==> src/rtl/tx_sched_pkg.sv <==
// Shared types and default constants for the transmit ordered-set scheduler.
// Lengths are in transmit cycles; the slot counter is sized from the longest slot.
package tx_sched_pkg;

  typedef enum logic [1:0] {
    TX_IDLE = 2'd0,
    TX_DATA = 2'd1,
    TX_SKP  = 2'd2,
    TX_OS   = 2'd3
  } tx_sel_e;

  typedef enum logic [1:0] {
    ST_IDLE,
    ST_DATA,
    ST_SKP,
    ST_OS
  } state_e;

  localparam int SKP_LEN_GEN1_DEF = 4;
  localparam int SKP_LEN_GEN3_DEF = 16;
  localparam int OS_LEN_DEF       = 16;
  localparam int MAX_PEND_DEF     = 2;
  localparam int PEND_W_DEF       = 2;

  function automatic int len_width(input int a, input int b, input int c);
    int m;
    m = a;
    if (b > m) m = b;
    if (c > m) m = c;
    return $clog2(m + 1);
  endfunction

  function automatic tx_sel_e sel_of(input state_e s);
    case (s)
      ST_DATA: return TX_DATA;
      ST_SKP:  return TX_SKP;
      ST_OS:   return TX_OS;
      default: return TX_IDLE;
    endcase
  endfunction

endpackage

==> src/rtl/skp_pend_tracker.sv <==
// SKP request capture, skp_done handshake and saturating queue of pending SKPs.
// A capture made in the same cycle the scheduler starts an SKP is consumed immediately.
module skp_pend_tracker
  import tx_sched_pkg::*;
#(
  parameter int MAX_PEND = MAX_PEND_DEF,
  parameter int PEND_W   = PEND_W_DEF
) (
  input  logic              clk,
  input  logic              rst,
  input  logic              i_skp_enable,
  input  logic              i_skp_rst,
  input  logic              i_dec,
  output logic              o_skp_done,
  output logic              o_capture,
  output logic [PEND_W-1:0] o_pend
);

  localparam logic [PEND_W-1:0] PEND_MAX = PEND_W'(MAX_PEND);

  logic              r_skp_done;
  logic [PEND_W-1:0] r_pend;
  logic [PEND_W-1:0] w_pend_next;
  logic              w_capture;

  assign w_capture  = i_skp_enable & ~r_skp_done;
  assign o_capture  = w_capture;
  assign o_skp_done = r_skp_done;
  assign o_pend     = r_pend;

  // A queue flush keeps only a capture that was not already consumed by a slot start.
  always_comb begin
    w_pend_next = r_pend;
    if (i_skp_rst) begin
      w_pend_next = (w_capture & ~(i_dec & (r_pend == '0))) ? PEND_W'(1) : '0;
    end else if (w_capture & ~i_dec) begin
      if (r_pend != PEND_MAX) w_pend_next = r_pend + PEND_W'(1);
    end else if (~w_capture & i_dec) begin
      w_pend_next = r_pend - PEND_W'(1);
    end
  end

  always_ff @(posedge clk) begin
    if (rst) begin
      r_skp_done <= 1'b0;
      r_pend     <= '0;
    end else begin
      r_skp_done <= w_capture | (r_skp_done & i_skp_enable);
      r_pend     <= w_pend_next;
    end
  end

endmodule

==> src/rtl/tx_os_scheduler.sv <==
// Lane TX scheduler arbitrating data packets, LTSSM ordered sets and SKPs at packet boundaries.
// Define TX_OS_SCHED_STATS_EN to add the skp_sent_cnt / skp_drop_cnt statistics outputs.
module tx_os_scheduler
  import tx_sched_pkg::*;
#(
  parameter int SKP_LEN_GEN1 = SKP_LEN_GEN1_DEF,
  parameter int SKP_LEN_GEN3 = SKP_LEN_GEN3_DEF,
  parameter int OS_LEN       = OS_LEN_DEF,
  parameter int MAX_PEND     = MAX_PEND_DEF,
  parameter int PEND_W       = PEND_W_DEF
) (
  input  logic       clk,
  input  logic       rst,
  input  logic       gen,
  input  logic       skp_enable,
  output logic       skp_done,
  input  logic       skp_rst,
  output logic       back_pressure,
  input  logic       os_req,
  output logic       os_grant,
  input  logic       dl_valid,
  input  logic       dl_eop,
  output logic       dl_ready,
  input  logic       phy_ready,
  output logic       skp_start,
  output logic       os_start,
  output logic [1:0] tx_sel
`ifdef TX_OS_SCHED_STATS_EN
  ,
  output logic [15:0] skp_sent_cnt,
  output logic [15:0] skp_drop_cnt
`endif
);

  localparam int CNT_W = len_width(SKP_LEN_GEN1, SKP_LEN_GEN3, OS_LEN);

  state_e            r_state, w_state_next;
  logic [CNT_W-1:0]  r_cnt, w_cnt_next;
  logic              r_in_pkt, w_in_pkt_next;
  logic              r_skp_start, r_os_start;
  logic              w_enter_skp, w_enter_os, w_arb;
  logic              w_accept, w_skp_avail, w_capture;
  logic [PEND_W-1:0] w_pend;

  skp_pend_tracker #(
    .MAX_PEND (MAX_PEND),
    .PEND_W   (PEND_W)
  ) u_pend (
    .clk          (clk),
    .rst          (rst),
    .i_skp_enable (skp_enable),
    .i_skp_rst    (skp_rst),
    .i_dec        (w_enter_skp),
    .o_skp_done   (skp_done),
    .o_capture    (w_capture),
    .o_pend       (w_pend)
  );

  assign back_pressure = ~phy_ready;
  assign dl_ready      = phy_ready & (r_state == ST_DATA) & (r_in_pkt | ((w_pend == '0) & ~os_req));
  assign w_accept      = dl_valid & dl_ready;
  assign w_skp_avail   = (w_pend != '0) | w_capture;

  // Arbitration also runs on the eop-acceptance cycle, so the next slot starts right after it.
  always_comb begin
    w_state_next  = r_state;
    w_cnt_next    = r_cnt;
    w_enter_skp   = 1'b0;
    w_enter_os    = 1'b0;
    w_in_pkt_next = r_in_pkt;
    if (w_accept) w_in_pkt_next = ~dl_eop;
    case (r_state)
      ST_IDLE: w_arb = phy_ready;
      ST_DATA: w_arb = phy_ready & ~w_in_pkt_next;
      default: w_arb = phy_ready & (r_cnt == CNT_W'(1));
    endcase
    if (w_arb) begin
      if (w_skp_avail) begin
        w_state_next = ST_SKP;
        w_cnt_next   = gen ? CNT_W'(SKP_LEN_GEN3) : CNT_W'(SKP_LEN_GEN1);
        w_enter_skp  = 1'b1;
      end else if (os_req) begin
        w_state_next = ST_OS;
        w_cnt_next   = CNT_W'(OS_LEN);
        w_enter_os   = 1'b1;
      end else if (dl_valid) begin
        w_state_next = ST_DATA;
      end else begin
        w_state_next = ST_IDLE;
      end
    end else if (phy_ready && (r_state == ST_SKP || r_state == ST_OS)) begin
      w_cnt_next = r_cnt - CNT_W'(1);
    end
  end

  always_ff @(posedge clk) begin
    if (rst) begin
      r_state     <= ST_IDLE;
      r_cnt       <= '0;
      r_in_pkt    <= 1'b0;
      r_skp_start <= 1'b0;
      r_os_start  <= 1'b0;
    end else begin
      r_state     <= w_state_next;
      r_cnt       <= w_cnt_next;
      r_in_pkt    <= w_in_pkt_next;
      r_skp_start <= w_enter_skp;
      r_os_start  <= w_enter_os;
    end
  end

  assign skp_start = r_skp_start;
  assign os_start  = r_os_start;
  assign os_grant  = r_os_start;
  assign tx_sel    = sel_of(r_state);

`ifdef TX_OS_SCHED_STATS_EN
  logic [15:0] r_sent_cnt, r_drop_cnt;
  logic        w_drop;

  // A capture is only lost when the queue is full and nothing leaves it this cycle.
  assign w_drop = w_capture & ~w_enter_skp & ~skp_rst & (w_pend == PEND_W'(MAX_PEND));

  always_ff @(posedge clk) begin
    if (rst) begin
      r_sent_cnt <= '0;
      r_drop_cnt <= '0;
    end else begin
      r_sent_cnt <= r_sent_cnt + 16'(w_enter_skp);
      r_drop_cnt <= r_drop_cnt + 16'(w_drop);
    end
  end

  assign skp_sent_cnt = r_sent_cnt;
  assign skp_drop_cnt = r_drop_cnt;
`endif

endmodule

==> config.mk <==
export PLATFORM = ihp-sg13g2
export DESIGN_NAME = tx_os_scheduler
export DESIGN_NICKNAME = d
export VERILOG_FILES = /design/src/rtl/tx_sched_pkg.sv /design/src/rtl/skp_pend_tracker.sv /design/src/rtl/tx_os_scheduler.sv
export SDC_FILE = /design/constraint.sdc
export NUM_CORES = 1
export LEC_CHECK = 0
export ABC_AREA = 1
export BUFFER_PORTS_ARGS = -buffer_cell sg13g2_buf_2
export CORE_AREA = 18 18 81 84
export CTS_CLUSTER_DIAMETER = 40
export DETAILED_ROUTE_END_ITERATION = 12
export DIE_AREA = 0 0 99 102
export SYNTH_ARGS = -nofsm -noshare
export SYNTH_HDL_FRONTEND = slang
export SYNTH_SLANG_ARGS = --single-unit
==> constraint.sdc <==
create_clock -name clk -period 1.1 [get_ports clk]
set_input_delay 0.11 -clock clk [delete_from_list [all_inputs] [get_ports clk]]
set_output_delay 0.11 -clock clk [all_outputs]
set_load 0.02 [all_outputs]
==> impl_metrics.tcl, run 1 <==
set metrics [dict create \
    run_status "finished, violations left" \
    violations "negative setup slack" \
    stdcell_area_mm2 0.00213 \
    ys_seq_area_frac 0.439 \
    cts_sinks 13 \
    hold-worst-slack_ns 0.0983 \
    drive_gt1_frac 0.259 \
    rrSetupSlack_ns -0.21 \
    crit_fanout 3 \
    placeableCoreArea_mm2 0.00401 \
    fmax_mhz 766 \
    yosys.area.top_type "dfrbpq_1" \
    crit_slowest_cell "dfrbpq_2" \
    synth_common_cells "15 x inv_1, 13 x dfrbpq_1, 10 x nand2_1" \
    hold_path_class "in2reg" \
    slowest_delay_ns 0.21 \
    max-clock-path-buffers 2 \
    rr_endpoint "r_in_pkt" \
    tap_cells 0 \
    clk_latency_ns 0.18 \
    crit_path_end_kind "flip-flop" \
    synth_cell_type_count 27 \
    fin_nets 195 \
    topRoutingLayerUsed "Metal4" \
    r2r.worst_path.cells 13 \
    critical_path_class "reg2reg" \
    area_growth_pct 46.8 \
    detailroute.wirelength.metal3_um 1300 \
    num_rows 17 \
    via_per_inst 5.18 \
    wl_metal4_um 181 \
    setup-violations-final 12 \
    cp_cell_sequence "nor2_2 > nand2_2 > nand2_2 > nand4_1 > buf_1 > buf_1 > buf_1 > buf_1 > buf_1 > buf_1 > buf_2 > buf_2 > and3_1" \
    yosys_warnings 1 \
    peakVddDrop_mv 2.83 \
    rsz0062_at_grt "yes" \
    dieArea_mm2 0.0101 \
    leakagePower_uw 0.128 \
    slew_headroom 0.926 \
    numCtsBuffers 3 \
    drtIter0Drc 50 \
    maxCapViolations 0 \
    antenna_found_initial 0 \
    synth_top_area_frac 0.439 \
    port_buffers 16 \
    grt_pass1_vias 959 \
    drc 0 \
    slew_violations 0 \
    wl_metal2_um 1940 \
    cts.clk_slew.worst_paths_ns 0.08 \
    p_per_area_mw_per_mm2 537 \
    synth.most_common_cell "inv_1" \
    clockRootBuffer "buf_2" \
    r2r_start "u_pend.o_pend[0]" \
    start_util 0.362 \
    grt_pass1_wl_um 5640 \
    ant_nets 0 \
    hold_viol_final 0 \
    skew_ns 0.00340 \
    num-fill-cells 236 \
    cpMostUsedCell "buf_1" \
    hpwl_um 2540 \
    syn_avg_cell_area_um2 14.0 \
    synth.area.top_cells "dfrbpq_1 44%, inv_1 5.6%, nand3_1 5.6%" \
    setup_ws_ns -0.205 \
    wl_um 3420 \
    fin_crit_sh 1.19 \
    vias 958 \
    syn_inst 104 \
    critical_path.endpoint "r_in_pkt" \
    wl_per_cell_um 18.5 \
    min_period_ns 1.31 \
    n_antenna_cell 0 \
    crit_required_ns 1.18 \
    synth_area_mm2 0.00145 \
    ioPinCount 17 \
    grt_overflow 0 \
    synthFlopType "dfrbpq_1" \
    gp_congestion 0.451 \
    post_dp_cell_area_mm2 0.00190 \
    die_w_um 99 \
    cts_max_level 1 \
    first_pass_iters 4 \
    fp.dieH_um 102 \
    crit_arrival_ns 1.38 \
    grt_max_degree 9 \
    drv_fanout 0 \
    cts_tree "done" \
    crit_start "u_pend.o_pend[0]" \
    tightest_slew_ns 0.186 \
    critPathLaunchType "flip-flop" \
    setup_tns_ns -1.78 \
    grt_use_total 0.0504 \
    synth.ff_latch_count 13 \
]
==> flip-flops by register name (all words and copies together) (netlist names) <==
signal / flops
os_grant: 1
r_cnt: 5
skp_start: 1
u_pend.o_pend: 2
r_state: 2
r_in_pkt: 1
u_pend.o_skp_done: 1
==> routing by layer <==
metal | global-route usage | vias up
Metal5 | 0 | -
Metal4 | 0.00658 | 0
Metal3 | 0.0687 | 30
Metal2 | 0.134 | 426
Metal1 | - | 502
==> area by class of cell <==
cell class                      count  area (um^2)  share of cell area
Inverter                           18          111              0.0520
Clock buffer                        3         27.2              0.0128
Tie cell                           13         94.3              0.0443
Clock inverter                      1         5.44             0.00256
Multi-Input combinational cell     71          713               0.335
Timing Repair Buffer               66          535               0.251
Sequential cell                    13          644               0.302
==> what timing repair did <==
item,CTS,global route
endpoints found under the setup margin,10,12
setup buffers,23,1
hold buffers,0,0
pin swaps,7,8
resized for setup,6,5
==> how the worst min path moves through the flow <==
stage	from	endpoint	cells after the start
finish	skp_enable	u_pend.o_skp_done	3
global route	skp_enable	u_pend.o_skp_done	3
CTS	skp_enable	u_pend.o_skp_done	3
detailed placement	skp_enable	u_pend.o_skp_done	3
global placement	skp_enable	u_pend.o_skp_done	3
floorplan	rst	r_state[1]	1
==> cell families (layout without fill, tap and decap cells) <==
| kind of cell | count (synthesis) | in the layout | share of synthesized area |
|---|---|---|---|
| flip-flops | 13 | 13 | 0.439 |
| XOR/XNOR | 3 | 3 | 0.0300 |
| AO/OA/AOI/OAI | 18 | 18 | 0.122 |
| other | 1 | 13 | 0.00500 |
| AND/OR/NAND/NOR | 50 | 50 | 0.325 |
| buffers and inverters | 19 | 88 | 0.0788 |
==> layout by cell type, fill, tap and decap left out, types with 4 or more instances in the layout <==
| cell | count |
|---|---|
| a21oi_1 | 5 |
| buf_1 | 43 |
| buf_2 | 25 |
| dfrbpq_1 | 9 |
| dfrbpq_2 | 4 |
| inv_1 | 16 |
| nand2_1 | 9 |
| nand2_2 | 6 |
| nand3_1 | 9 |
| nand4_1 | 4 |
| nor2_1 | 6 |
| nor2_2 | 4 |
| o21ai_1 | 6 |
| tiehi | 13 |
==> where the power goes <==
group,internal [uW],switching (uW)
Clock,57.8,102
Combinational,127,161
Sequential,684,11.5
==> critical path: cells and delay by family (launching register included) <==
kind / cells / cell delay (ns)
DFF: 1 / 0.21
and+or+nand+nor: 5 / 0.42
buffers and inverters: 8 / 0.57
==> per-stage QoR <==
step | utilization | std cells | power, uW | worst slack, ns
6_report | 0.531 | 185 | 1140 | -0.205
2_1_floorplan | - | 116 | 863 | -0.0350
3_5_place_dp | 0.473 | 158 | 963 | -0.126
4_1_cts | 0.528 | 185 | 1140 | -0.126
5_1_grt | 0.531 | 185 | 1200 | -0.265
3_3_place_gp | 0.473 | 158 | 953 | -0.0646
(Power assumes the default switching activity.)
==> run 2, diff against run 1 <==
Clock period 1.1 ns to 1.2 ns, I/O delays scaled along.
==> impl_metrics.tcl, run 2 (synthesis results as in run 1) <==
set metrics [dict create \
    placeableCoreArea_mm2 0.00401 \
    setup-violations-final 8 \
    area_growth_pct 41.4 \
    drtIter0Drc 81 \
    ant_nets 0 \
    wl_metal4_um 169 \
    ioPinCount 17 \
    hpwl_um 2180 \
    rr_endpoint "u_pend.o_pend[0]" \
    skew_ns 0.00100 \
    crit_path_end_kind "flip-flop" \
    r2r_start "u_pend.o_pend[0]" \
    crit_arrival_ns 1.33 \
    wl_per_cell_um 18.0 \
    grt.metal4_usage 0 \
    min_from "skp_enable" \
    cts.clk_slew.worst_paths_ns 0.09 \
    grt_use_total 0.0394 \
    violations "negative setup slack" \
    grt_use_metal2 0.100 \
    largest_reg_flops 5 \
    critPathLaunchType "flip-flop" \
    leakagePower_uw 0.133 \
    cts_hold_buffers 0 \
    clockRootBuffer "buf_2" \
    wl_um 3060 \
    slew_violations 0 \
    p_per_area_mw_per_mm2 508 \
    critical_path_class "reg2reg" \
    dieArea_mm2 0.0101 \
    hold_path_class "in2reg" \
    rrSetupSlack_ns -0.05 \
    port_buffers 16 \
    peakVddDrop_mv 5.00 \
    grt_max_degree 9 \
    hold_viol_final 0 \
    num_rows 17 \
    tightest_slew_ns 0.148 \
    vias 869 \
    grt_overflow 0 \
    n_antenna_cell 0 \
    cts_tree "done" \
    drc 0 \
    numCtsBuffers 3 \
    detailroute.wirelength.metal3_um 1220 \
    cts_sinks 13 \
    via_per_inst 5.11 \
    start_util 0.362 \
    gp_congestion 0.451 \
    drv_fanout 0 \
    fin_nets 180 \
    holdPathEnd "u_pend.o_skp_done" \
    cts_max_level 1 \
    rsz0062_at_grt "yes" \
    post_dp_cell_area_mm2 0.00177 \
    wl_metal2_um 1670 \
    antenna_found_initial 0 \
    first_pass_iters 4 \
    run_status "finished, violations left" \
    crit_required_ns 1.28 \
    tap_cells 0 \
    clk_latency_ns 0.17 \
    grt_pass1_vias 784 \
    grt_pass1_wl_um 4480 \
    r2r.worst_path.cells 13 \
    crit_fanout 7 \
    min_period_ns 1.25 \
    setup_ws_ns -0.0549 \
    slew_headroom 0.941 \
    top_usage_layer "Metal2" \
    die_w_um 99 \
    hold_depth 3 \
    fmax_mhz 797 \
    regMostFlops "r_cnt" \
    use_metal3 0.0613 \
    final_cell_mix "30 x buf_1, 21 x buf_2, 16 x inv_1" \
    mostFrequentLayoutCell "buf_1" \
    dp_worst_setup_slack_ns -0.00505 \
    maxCapViolations 0 \
    fp.dieH_um 102 \
    drive_gt1_frac 0.282 \
    fin_crit_sh 1.05 \
    power_uw 1040 \
    stdcell_area_mm2 0.00205 \
    hold-worst-slack_ns 0.106 \
    max-clock-path-buffers 2 \
]
run 2: per-layer routing:
metal / vias up / part of all wire
Metal1: 470 / -
Metal2: 368 / 0.55
Metal3: 31 / 0.40
Metal4: 0 / 0.055
Metal5: - / 0
run 2: final cells by class:
class | instances | area, um^2
inverters | 18 | 118
tie cells | 13 | 94.3
repair buffers | 51 | 443
clock buffers | 3 | 27.2
clock inverters | 1 | 5.44
flip-flops and latches | 13 | 642
multi-input cells | 71 | 722
fillers | 239 | 1960
run 2: worst max-delay path, stage by stage (launching register included):
cell      delay, ns
dfrbpq_2       0.21
nor2_2         0.07
nand2_2        0.05
nand2_2        0.04
nand4_1        0.15
nand3_1        0.12
nand2_2        0.13
buf_8          0.12
inv_8          0.03
nand2_2        0.04
a21oi_2        0.06
nand2_1        0.06
nand2_1        0.05
nor2b_2        0.03
run 2: through the flow:
| stage | cells | setup TNS, ns | util |
|---|---|---|---|
| 6_report | 170 | -0.304 | 0.512 |
| 5_1_grt | 170 | -1.23 | 0.512 |
| 4_1_cts | 158 | -0.0270 | 0.468 |
| 3_5_place_dp | 143 | -0.00505 | 0.440 |
| 3_3_place_gp | 143 | 0 | 0.440 |
| 2_1_floorplan | 116 | 0 | - |
run 2: worst max path at each step:
stage,start,to,slack (ns),depth (start not counted)
3_3_place_gp,r_state[1],u_pend.o_pend[0],0.04,12
5_1_grt,r_cnt[3],r_cnt[4],-0.15,10
4_1_cts,r_state[1],u_pend.o_pend[1],-0.01,11
3_5_place_dp,r_state[1],u_pend.o_pend[0],-0.005,11
6_report,u_pend.o_pend[0],u_pend.o_pend[0],-0.05,13
2_1_floorplan,r_state[1],u_pend.o_pend[0],0.04,11
run 2: power by group:
| group | switching, uW | total [uW] | internal [uW] |
|---|---|---|---|
| clock | 99.0 | 152 | 53.2 |
| sequential | 14.4 | 640 | 626 |
| combinational | 135 | 251 | 115 |
| total | 249 | 1040 | 794 |
run 2: what timing repair did:
item	4_1_cts	5_1_grt
endpoints found under the setup margin	3	11
setup buffers	11	15
pin swaps	3	14
gates resized for setup	0	17
==> run 3, diff against run 2 <==
==> constraint.sdc (replaced) <==
create_clock -name clk -period 1 [get_ports clk]
set_input_delay 0.15 -clock clk [delete_from_list [all_inputs] [get_ports clk]]
set_output_delay 0.15 -clock clk [all_outputs]
set_load 0.02 [all_outputs]
==> impl_metrics.tcl, run 3 (synthesis results as in run 1) <==
set metrics [dict create \
    ff_latch_area_um2 642 \
    leakagePower_uw 0.120 \
    num-fill-cells 240 \
    fin_nets 205 \
    drc 0 \
    crit_required_ns 1.07 \
    run_status "finished, violations left" \
    cts_tree "done" \
    instances_no_fill 195 \
    mostFrequentLayoutCell "buf_1" \
    pwr-share-seq 0.588 \
    grt_pass1_wl_um 5740 \
    wl_per_cell_um 18.3 \
    ant_nets 0 \
    critPathLaunchType "flip-flop" \
    num_rows 17 \
    slew_headroom 0.918 \
    hpwl_um 2540 \
    via_per_inst 4.97 \
    area_growth_pct 55.7 \
    min_period_ns 1.28 \
    hold_path_class "in2reg" \
    skew_ns 0.00477 \
    clkPwrFrac 0.140 \
    setup-violations-final 12 \
    r2r.worst_path.cells 12 \
    die_w_um 99 \
    peakVddDrop_mv 4.99 \
    dieArea_mm2 0.0101 \
    dp_cells 170 \
    cts_sinks 13 \
    hold_viol_final 0 \
    wl_metal2_um 2190 \
    power_uw 1300 \
    crit_arrival_ns 1.36 \
    crit_path_end_kind "flip-flop" \
    numCtsBuffers 3 \
    violations "negative setup slack" \
    grt_use_total 0.0507 \
    drv_fanout 0 \
    p_comb_frac 0.272 \
    grt_overflow 0 \
    clk_latency_ns 0.18 \
    fin_crit_sh 1.28 \
    drive_gt1_frac 0.251 \
    drtIter0Drc 66 \
    sw_frac_of_total 0.247 \
    p_sw_uw 321 \
    largest_reg_flops 5 \
    max-clock-path-buffers 2 \
    multiInputGateArea_um2 722 \
    grt_max_degree 9 \
    port_buffers 16 \
    slew_violations 0 \
    maxCapViolations 0 \
    setup_ws_ns -0.281 \
    fmax_mhz 780 \
    detailroute.wirelength.metal3_um 1310 \
    regMostFlops "r_cnt" \
    critical_path_class "reg2reg" \
    tap_cells 0 \
    vias 969 \
    cts_hold_buffers 0 \
    rsz0062_at_grt "yes" \
    cts_max_level 1 \
    grt_pass1_vias 982 \
    placeableCoreArea_mm2 0.00401 \
    ioPinCount 17 \
    crit_fanout 7 \
    hold_depth 2 \
    final_cell_mix "54 x buf_1, 21 x buf_2, 15 x inv_1" \
    p_int_uw 978 \
    start_util 0.362 \
    fp.dieH_um 102 \
    tightest_slew_ns 0.206 \
    clockRootBuffer "buf_2" \
    p_per_area_mw_per_mm2 575 \
    hold-worst-slack_ns 0.161 \
    cts.clk_slew.worst_paths_ns 0.09 \
    antenna_found_initial 0 \
    first_pass_iters 4 \
    wl_um 3560 \
    n_antenna_cell 0 \
    wl_metal4_um 58 \
    gp_congestion 0.451 \
]
## run 3: per-stage QoR
step                 util  setup WS (ns)  cell area [um^2]  TNS [ns]
finish              0.564         -0.281              2260     -2.65
global placement    0.490         -0.164              1970     -1.23
global route        0.564         -0.378              2260     -3.83
CTS                 0.554         -0.236              2220     -2.14
detailed placement  0.490         -0.243              1970     -1.68
floorplan               -         -0.135              1540    -0.762
## run 3: power groups by stage
stage          logic, uW  clock network, uW  registers [uW]
2_1_floorplan        156                  0             794
3_3_place_gp         281                  0             779
3_5_place_dp         290                  0             780
4_1_cts              318                186             764
5_1_grt              389                209             764
6_report             353                182             764
## run 3: path summary, 6_finish.rpt
check                                 from  slack [ns]               end
worst min-delay path                   rst        0.16        r_state[1]
worst min register to register  r_state[0]        0.42        r_state[0]
worst max register to register  r_state[1]       -0.28  u_pend.o_pend[0]
worst max-delay path            r_state[1]       -0.28  u_pend.o_pend[0]
## run 3: area by class of cell
type                       instances  share of cell area
clock buffer                       3              0.0120
clock inverter                     1             0.00241
inverter                          18              0.0530
multi-input combinational         71               0.319
sequential                        13               0.284
tie                               13              0.0417
timing repair buffer              76               0.287
## run 3: critical path, stage by stage (launching register included)
cell	delay, ns
dfrbpq_2	0.21
inv_2	0.03
nand2_2	0.05
nor2_2	0.08
nand3_1	0.10
nand2_2	0.06
nand3_1	0.14
nand2_2	0.13
nand3_1	0.15
nand3_1	0.09
nand2_1	0.08
nand2_2	0.04
nor2b_2	0.03
## run 3: layer usage
layer,track usage,vias up,share of wire
Metal1,-,527,-
Metal4,0,0,0.016
Metal3,0.0687,18,0.37
Metal5,0,-,0
Metal2,0.142,424,0.62
## run 3: what timing repair did
item                                   in CTS  in global routing
gates resized for setup                     5                 14
endpoints found under the hold margin       0                  0
setup buffers                              29                 10
pin swaps                                  14                 14
setup endpoints to repair                  11                 13
